$ cat src/rtl/falafel_lsu.sv
// falafel_lsu: load/store unit between the falafel allocator FSM and the memory holding
// free-list block headers and the global lock word. It services one request at a time,
// turning each operation into a sequence of 64-bit word accesses on a single memory port.
//
// Optional feature: define FALAFEL_LSU_LOCK_BACKOFF_EN to insert BACKOFF_CYCLES idle cycles
// (LOCK_BACKOFF) between a failed lock read and its retry.
//
// Ports:
//   clk_i, rst_i        clock, asynchronous active-high reset
//   req_i/req_ready_o   request (val, op, header_data); accepted when val && ready
//   rsp_o/rsp_ready_i   response (val, header_data); consumed when val && ready
//   mem_req_o ...       registered memory command, held until mem_gnt_i
//   mem_gnt_i           access accepted; writes complete at grant
//   mem_rvalid_i/rdata  read data, one or more cycles after grant

package falafel_lsu_pkg;

    typedef enum logic [2:0] {
        LsuLock,
        LsuUnlock,
        LsuLoad,
        LsuSetInsertAddr,
        LsuInsert,
        LsuDelete
    } req_lsu_op_e;

    typedef struct packed {
        logic [63:0] addr;
        logic [63:0] size;
        logic [63:0] next_addr;
    } header_data_t;

    typedef struct packed {
        logic         val;
        req_lsu_op_e  op;
        header_data_t header_data;
    } header_data_req_t;

    typedef struct packed {
        logic         val;
        header_data_t header_data;
    } header_data_rsp_t;

    localparam logic [63:0] BLOCK_NEXT_ADDR_OFFSET = 64'd8;

endpackage

module falafel_lsu
    import falafel_lsu_pkg::*;
#(
    parameter logic [63:0] LOCK_ADDR      = 64'h0,
    parameter int unsigned BACKOFF_CYCLES = 8
) (
    input  logic             clk_i,
    input  logic             rst_i,
    input  header_data_req_t req_i,
    output logic             req_ready_o,
    output header_data_rsp_t rsp_o,
    input  logic             rsp_ready_i,
    output logic             mem_req_o,
    output logic             mem_we_o,
    output logic [63:0]      mem_addr_o,
    output logic [63:0]      mem_wdata_o,
    input  logic             mem_gnt_i,
    input  logic             mem_rvalid_i,
    input  logic [63:0]      mem_rdata_i
);

    if (BACKOFF_CYCLES < 1) begin : g_backoff_check
        $error("BACKOFF_CYCLES must be at least 1");
    end

    typedef enum logic [3:0] {
        StIdle, StLockRd, StLockWait, StLockBackoff, StLockWr, StUnlockWr,
        StLdSize, StLdSizeWait, StLdNext, StLdNextWait,
        StInsSize, StInsNext, StInsLink, StDelWr, StRsp
    } state_e;

    typedef struct packed {
        logic        req;
        logic        we;
        logic [63:0] addr;
        logic [63:0] wdata;
    } mem_cmd_t;

    function automatic mem_cmd_t rd_cmd(input logic [63:0] addr);
        rd_cmd = '{req: 1'b1, we: 1'b0, addr: addr, wdata: 64'h0};
    endfunction

    function automatic mem_cmd_t wr_cmd(input logic [63:0] addr, input logic [63:0] data);
        wr_cmd = '{req: 1'b1, we: 1'b1, addr: addr, wdata: data};
    endfunction

    state_e       state_q, state_d;
    header_data_t hdr_q, hdr_d;
    logic [63:0]  insert_addr_q, insert_addr_d;
    mem_cmd_t     mem_q, mem_d;
    logic         gnt;
`ifdef FALAFEL_LSU_LOCK_BACKOFF_EN
    logic [31:0]  cnt_q, cnt_d;
`endif

    // A grant only counts against a command that is actually being presented.
    assign gnt = mem_q.req && mem_gnt_i;

    always_comb begin
        state_d       = state_q;
        hdr_d         = hdr_q;
        insert_addr_d = insert_addr_q;
        mem_d         = mem_q;
`ifdef FALAFEL_LSU_LOCK_BACKOFF_EN
        cnt_d         = cnt_q;
`endif
        // Drop the request after grant; a follow-on issue below re-asserts it.
        if (gnt) begin
            mem_d.req = 1'b0;
        end

        unique case (state_q)
            StIdle: begin
                if (req_i.val) begin
                    hdr_d = req_i.header_data;
                    case (req_i.op)
                        LsuLock: begin
                            state_d = StLockRd;
                            mem_d   = rd_cmd(LOCK_ADDR);
                        end
                        LsuUnlock: begin
                            state_d = StUnlockWr;
                            mem_d   = wr_cmd(LOCK_ADDR, 64'h0);
                        end
                        LsuLoad: begin
                            state_d = StLdSize;
                            mem_d   = rd_cmd(req_i.header_data.addr);
                        end
                        LsuSetInsertAddr: begin
                            insert_addr_d = req_i.header_data.addr;
                            state_d       = StRsp;
                        end
                        LsuInsert: begin
                            state_d = StInsSize;
                            mem_d   = wr_cmd(req_i.header_data.addr, req_i.header_data.size);
                        end
                        LsuDelete: begin
                            state_d = StDelWr;
                            mem_d   = wr_cmd(req_i.header_data.addr + BLOCK_NEXT_ADDR_OFFSET,
                                             req_i.header_data.next_addr);
                        end
                        default: state_d = StRsp;
                    endcase
                end
            end
            StLockRd: if (gnt) state_d = StLockWait;
            StLockWait: begin
                if (mem_rvalid_i) begin
                    if (mem_rdata_i == 64'h0) begin
                        state_d = StLockWr;
                        mem_d   = wr_cmd(LOCK_ADDR, 64'd1);
                    end else begin
`ifdef FALAFEL_LSU_LOCK_BACKOFF_EN
                        state_d = StLockBackoff;
                        cnt_d   = BACKOFF_CYCLES - 1;
`else
                        state_d = StLockRd;
                        mem_d   = rd_cmd(LOCK_ADDR);
`endif
                    end
                end
            end
            StLockBackoff: begin
`ifdef FALAFEL_LSU_LOCK_BACKOFF_EN
                if (cnt_q == '0) begin
                    state_d = StLockRd;
                    mem_d   = rd_cmd(LOCK_ADDR);
                end else begin
                    cnt_d = cnt_q - 1;
                end
`else
                state_d = StLockRd;
                mem_d   = rd_cmd(LOCK_ADDR);
`endif
            end
            StLockWr, StUnlockWr, StDelWr, StInsLink: if (gnt) state_d = StRsp;
            StLdSize: if (gnt) state_d = StLdSizeWait;
            StLdSizeWait: begin
                if (mem_rvalid_i) begin
                    hdr_d.size = mem_rdata_i;
                    state_d    = StLdNext;
                    mem_d      = rd_cmd(hdr_q.addr + BLOCK_NEXT_ADDR_OFFSET);
                end
            end
            StLdNext: if (gnt) state_d = StLdNextWait;
            StLdNextWait: begin
                if (mem_rvalid_i) begin
                    hdr_d.next_addr = mem_rdata_i;
                    state_d         = StRsp;
                end
            end
            StInsSize: begin
                if (gnt) begin
                    state_d = StInsNext;
                    mem_d   = wr_cmd(hdr_q.addr + BLOCK_NEXT_ADDR_OFFSET, hdr_q.next_addr);
                end
            end
            StInsNext: begin
                if (gnt) begin
                    // Link the predecessor block to the newly inserted one.
                    state_d = StInsLink;
                    mem_d   = wr_cmd(insert_addr_q + BLOCK_NEXT_ADDR_OFFSET, hdr_q.addr);
                end
            end
            StRsp: if (rsp_ready_i) state_d = StIdle;
            default: state_d = StIdle;
        endcase
    end

    always_ff @(posedge clk_i or posedge rst_i) begin
        if (rst_i) begin
            state_q       <= StIdle;
            hdr_q         <= '0;
            insert_addr_q <= '0;
            mem_q         <= '0;
`ifdef FALAFEL_LSU_LOCK_BACKOFF_EN
            cnt_q         <= '0;
`endif
        end else begin
            state_q       <= state_d;
            hdr_q         <= hdr_d;
            insert_addr_q <= insert_addr_d;
            mem_q         <= mem_d;
`ifdef FALAFEL_LSU_LOCK_BACKOFF_EN
            cnt_q         <= cnt_d;
`endif
        end
    end

    assign req_ready_o = (state_q == StIdle);
    assign rsp_o       = '{val: (state_q == StRsp), header_data: hdr_q};
    assign mem_req_o   = mem_q.req;
    assign mem_we_o    = mem_q.we;
    assign mem_addr_o  = mem_q.addr;
    assign mem_wdata_o = mem_q.wdata;

endmodule
$ cat config.mk
export PLATFORM = ihp-sg13g2
export DESIGN_NAME = falafel_lsu
export DESIGN_NICKNAME = d
export VERILOG_FILES = /design/src/rtl/falafel_lsu.sv
export SDC_FILE = /design/constraint.sdc
export NUM_CORES = 1
export LEC_CHECK = 0
export ABC_AREA = 0
export BUFFER_PORTS_ARGS = -buffer_cell sg13g2_buf_2
export CAP_MARGIN = 20
export CORE_ASPECT_RATIO = 1.5
export CORE_MARGIN = 24
export CORE_UTILIZATION = 60
export DETAILED_ROUTE_END_ITERATION = 8
export PLACE_DENSITY_LB_ADDON = 0.2
export SLEW_MARGIN = 20
export SYNTH_ARGS = -nofsm -noshare
export SYNTH_HDL_FRONTEND = slang
export SYNTH_SLANG_ARGS = --single-unit
$ cat constraint.sdc
create_clock -name clk_i -period 18.7 [get_ports clk_i]
set_input_delay 2.805 -clock clk_i [delete_from_list [all_inputs] [get_ports clk_i]]
set_output_delay 2.805 -clock clk_i [all_outputs]
set_load 0.05 [all_outputs]
==> run metrics, run 1 <==
Unique masters post-synth 32; share of layout cells above drive strength 1 19.95%; Hold Vio Cnt, Final 0; Ys Warns 1; first-pass GRT wire length 182,300 µm; Worst EP required between 15 and 20 ns; P_leak between 1500 and 2000 nW; Die Y around 370 µm; DR WL Metal4 ~10,000 µm; Peak VDD IR roughly 1.2 mV; vias in the first global route 22,857; Max H-tree Level 3; Crit Path Max Fanout 8; flops & latches, synth approximately 400; # port buffers between 500 and 600; Synth Instances ~2,800; Worst-Margin Slew 0.6093 ns; Overall Power around 4.3 mW; crit end category flop; syn_area_per_cell between 15 and 20 µm²; max-fanout violation count 0; relative slew slack around 76%; final cell count without fillers between 3,000 and 4,000; Hold WS roughly 0.3 ns; maximum clock rate around 200 MHz; Resized Gates After CTS 0; Slowest cell on crit path nor4_1; top-area cell type share of the netlist area 44.74%; WL final around 130,000 µm; Starting DRT DRC Count just under 2,000; Layout Nets 3,612; Initial Utilization 61.13%; Rows 85; Antenna diodes 0; Commonest cells post-synth 390 x dfrbpq_1, 308 x a21oi_1, 295 x nand2_1; die width 265.8 µm; Worst-path clk slew roughly 0.020 ns; cell taking the most area after synthesis dfrbpq_1; die area about 100,000 µm²; syn_nets a little over 3,000; Worst-Skew Late Latency a little under 0.3 ns; crit-path cells buf_2 -> nand2_1 -> nor4_1 -> a21oi_1 -> or2_1 -> buf_1 -> buf_1 -> buf_1 -> buf_1 -> buf_1 -> buf_1 -> buf_1 -> nand2_1 -> nand3_1; WL Metal2 52,760 µm; CP peak stage delay roughly 0.38 ns; clock period minus worst slack approximately 5 ns; pin count of the biggest net entering global routing 9; Max-Cap Viols 0; register area share after synthesis about 45%; Layout area overhead 16.32%; WL per Instance 38.28 µm; Vias/cell between 6 and 7; RSZ-0062 raised after global routing false; CP dominant cell by count buf_1; Root Buffer buf_16; grt total ovfl 0; HPWL after DPL approximately 110,000 µm; Worst setup SP type primary input; IO Count 589; placed cell count roughly 3,300; synth top area cells dfrbpq_1 45%, a21oi_1 6.5%, mux2_1 6.5%; Sink Count 390; Arr. time, crit path between 5 and 6 ns; DRT antenna net count 0; ys flop type dfrbpq_1; setup TNS 0 ns; Clock Skew ~0.0062 ns; number of iterations in the first detailed-routing pass 5; detailed-route via count roughly 23,000; post-CTS setup repair buffer count 0; power per cell area roughly 86 nW/µm²; Crit Path Category primary input to flop; gr usage total 16.19%; top-count cell post-synth dfrbpq_1; HP Class flop to flop; Num CTS Buffers just under 60; TritonCTS clock tree done; Fillers roughly 3,300; mapped cell area roughly 43,000 µm²; gp weighted congestion 0.6226; setup violators final 0; Residual DRC 0; Hold-fix buffers, CTS 0; Longest Clk Path Bufs 3; Core Area roughly 70,000 µm²; initial antenna violation count 0; Max Slew Vio Count 0; Tap Cells 0; run status finished clean; post-route clock period utilization 26.75%; Metal3 WL ~65,000 µm
==> kinds of logic after synthesis <==
group / count (synthesis) / share of synthesized area [%]
compound gates: 612 / 14.09
xor+xnor: 119 / 4.045
buf+inv: 462 / 9.063
flops: 390 / 44.74
mux: 153 / 6.501
simple gates: 1054 / 21.57
==> power breakdown <==
| group | total, mW | switching (mW) | internal (mW) |
|---|---|---|---|
| clock | 0.764 | 0.258 | 0.505 |
| sequential | 1.93 | 0.250 | 1.68 |
| combinational | 1.58 | 1.08 | 0.501 |
==> layout make-up <==
class | count | area, µm² | area share [%]
Inverter | 79 | 430.0 | 0.8656
Sequential cell | 390 | 19110 | 38.46
Clock buffer | 65 | 2948 | 5.935
Timing Repair Buffer | 880 | 7454 | 15.00
Multi-Input combinational cell | 1938 | 19730 | 39.72
Clock inverter | 1 | 7.258 | 0.01461
==> registers in the layout, indices dropped and copies added, names as in the netlist <==
register and count:
state_q 4, insert_addr_q 64, mem_we_o 1, mem_wdata_o 64, mem_addr_o 64, rsp_o 192, mem_req_o 1
==> through the flow <==
step / cell area [µm²] / setup WS, ns / util, %
floorplan: 42710 / 9.126 / -
global placement: 46720 / 13.56 / 66.88
finish: 49680 / 13.70 / 71.11
detailed placement: 46720 / 13.50 / 66.88
CTS: 49680 / 13.82 / 71.11
global route: 49680 / 13.59 / 71.11
==> per-layer routing <==
metal	track usage (%)	vias up	share of wire [%]
Metal1	-	11015	-
Metal2	34.49	10984	41
Metal3	28.80	1293	51
Metal4	2.020	33	8.2
Metal5	0.01398	-	0.12
==> worst max-delay path: cells and delay by family <==
kind | cells | cell delay, ns
AOI/OAI and AO/OA | 1 | 0.13
and+or+nand+nor | 5 | 0.95
buffers and inverters | 8 | 1.28
==> worst paths after layout <==
kind | start | to | slack (ns) | cells past startpoint
worst max-delay path | mem_gnt_i | mem_wdata_o[34] | 13.70 | 14
worst min-delay path | mem_we_o | mem_we_o | 0.30 | 2
worst max register to register | state_q[0] | insert_addr_q[43] | 15.65 | 11
worst min register to register | mem_we_o | mem_we_o | 0.30 | 2
max in group asynchronous | rst_i | rsp_o[101] | 14.19 | 9
min in group asynchronous | rst_i | mem_addr_o[3] | 2.85 | 2
==> cells in the final DEF, fill, tap and decap left out, drive strengths merged, types with 66 or more instances in the layout <==
cell,instances
buf,945
dfrbpq,390
a21oi,308
nand2,296
nor2,197
mux2,153
and2,152
nand3,139
a22oi,133
o21ai,124
inv,80
nor3,68
nor4,66
No activity file was read; power rests on OpenSTA's default activity.
==> run 2: changes to the inputs <==
--- a/config.mk
+++ b/config.mk
@@ -10,7 +10,7 @@
 export CAP_MARGIN = 20
 export CORE_ASPECT_RATIO = 1.5
 export CORE_MARGIN = 24
-export CORE_UTILIZATION = 60
+export CORE_UTILIZATION = 56
 export DETAILED_ROUTE_END_ITERATION = 8
 export PLACE_DENSITY_LB_ADDON = 0.2
 export SLEW_MARGIN = 20
==> constraint.sdc (replaced) <==
create_clock -name clk_i -period 5 [get_ports clk_i]
set_input_delay 0.75 -clock clk_i [delete_from_list [all_inputs] [get_ports clk_i]]
set_output_delay 0.75 -clock clk_i [all_outputs]
set_load 0.05 [all_outputs]
==> run 2 against run 1 <==
Compared with the run above: setup slack got worse by 12 ns; sequential power increased to 3.7 times the previous value; via count grew 0.69%; critical path depth is 3 lower; combinational power grew to 3.8 times the previous value; cell count is 0.36% higher; register-to-register slack worse by 13 ns; largest power group unchanged.
==> run metrics, run 2 (synthesized netlist as in run 1, its figures left out) <==
Initial Utilization a little under three fifths; Setup WS pre-CTS just under 2 ns; Hold Vio Cnt, Final 0; Max H-tree Level 3; run status finished clean; HPWL after DPL 108,300 µm; fin area roughly 50,000 µm²; relative slew slack between 60% and 70%; Metal3 WL approximately 64,000 µm; # port buffers 588; P_leak 1889 nW; TritonCTS clock tree done; Rows 88; Clock Skew roughly 0.011 ns; HP Class flop to flop; DRT antenna net count 0; Crit Path Category primary input to flop; Worst EP required around 5.2 ns; die width ~270 µm; gr usage total between 10% and 20%; Residual DRC 0; IO Count approximately 590; Hold-fix buffers, CTS 0; Sink Count 390; Layout area overhead 16.55%; Vias/cell 6.979; grt total ovfl 0; Max Slew Vio Count 0; Overall Power 16.01 mW; post-route clock period utilization between 50% and 60%; RSZ-0062 raised after global routing false; setup violators final 0; WL Metal2 approximately 56,000 µm; crit end category flop; Crit Path Max Fanout 8; Die Y roughly 390 µm; Worst setup SP type primary input; Antenna diodes 0; final core utilization between 60% and 70%; Longest Clk Path Bufs 3; maximum clock rate roughly 350 MHz; power per cell area 321.6 nW/µm²; Starting DRT DRC Count 1,668; setup TNS 0 ns; Resized Gates After CTS 0; clock period minus worst slack about 2.9 ns; Tap Cells 0; WL per Instance 38.58 µm; detailed-route via count between 20,000 and 25,000; max-fanout violation count 0; Layout Nets about 3,600; most frequent cells in the layout 590 x buf_2, 390 x dfrbpq_1, 308 x a21oi_1; Arr. time, crit path 3.02 ns; post-route worst setup slack 2.137 ns; gp weighted congestion 0.6281; Worst-Skew Late Latency 0.29 ns; initial antenna violation count 0; share of layout cells above drive strength 1 20.00%; post-CTS setup repair buffer count 0; Placed Instance Area around 47,000 µm²; number of iterations in the first detailed-routing pass 5; Num CTS Buffers 58; Worst-path clk slew about 0.020 ns; vias in the first global route between 20,000 and 25,000; Root Buffer buf_16; WL final 129,800 µm; Peak VDD IR 9.026 mV; max FFs per register 192; DR WL Metal4 approximately 9600 µm; pin count of the biggest net entering global routing 9; Core Area about 75,000 µm²; Max-Cap Viols 0; commonest non-fill, non-tap cell in the layout buf_2; first-pass GRT wire length ~180,000 µm; Worst-Margin Slew around 0.9 ns; die area 105,600 µm²
==> run 2: changes by cell type in the layout (fill, tap and decap cells not counted) <==
cell,previous run,this run
buf_1,292,301
buf_4,0,1
buf_2,588,590
inv_1,79,78
inv_2,1,2
==> run 2: report_power, final <==
part	total (mW)	internal (mW)	switching [mW]
sequential	7.23	6.28	0.955
clock	2.85	1.89	0.962
combinational	5.93	1.88	4.05
==> run 2: worst paths after layout <==
kind                           startpoint          endpoint  slack, ns  cells past startpoint
max reg2reg                    state_q[2]    mem_wdata_o[0]       2.26                     10
min                        mem_addr_o[61]    mem_addr_o[61]       0.30                      2
max in group asynchronous           rst_i         rsp_o[53]       2.88                      7
max                            req_i[131]    mem_addr_o[39]       2.14                     11
min in group asynchronous           rst_i  insert_addr_q[0]       0.95                      3
min reg2reg                mem_addr_o[61]    mem_addr_o[61]       0.30                      2
==> run 2: worst max-delay path, stage by stage <==
cell and delay (ns):
buf_2 0.10, nand4_1 0.47, nor4_2 0.37, buf_1 0.23, nand3_1 0.23, buf_1 0.21
buf_1 0.16, nor3_1 0.22, o21ai_1 0.10, a22oi_1 0.09, nand3_1 0.08
==> run 2: area by class of cell <==
class,instances,area [µm²]
fillers,3715,25110
multi-input cells,1938,19730
flip-flops and latches,390,19110
repair buffers,892,7552
clock buffers,65,2948
inverters,79,431.8
clock inverters,1,7.258
==> run 2: metal layers <==
layer | share of wire (%) | global-route usage [%] | vias up
Metal2 | 43 | 33.83 | 11222
Metal1 | - | - | 11027
Metal3 | 49 | 26.61 | 1197
Metal4 | 7.4 | 1.793 | 40
Metal5 | 0.33 | 0.1154 | -
==> run 2: through the flow <==
| stage | hold WS [ns] | cells |
|---|---|---|
| finish | 0.2975 | 3365 |
| global route | 0.3133 | 3365 |
| CTS | 0.3008 | 3365 |
| detailed placement | 0.2921 | 3299 |
| global placement | 0.2895 | 3299 |
| floorplan | 0.3001 | 2790 |
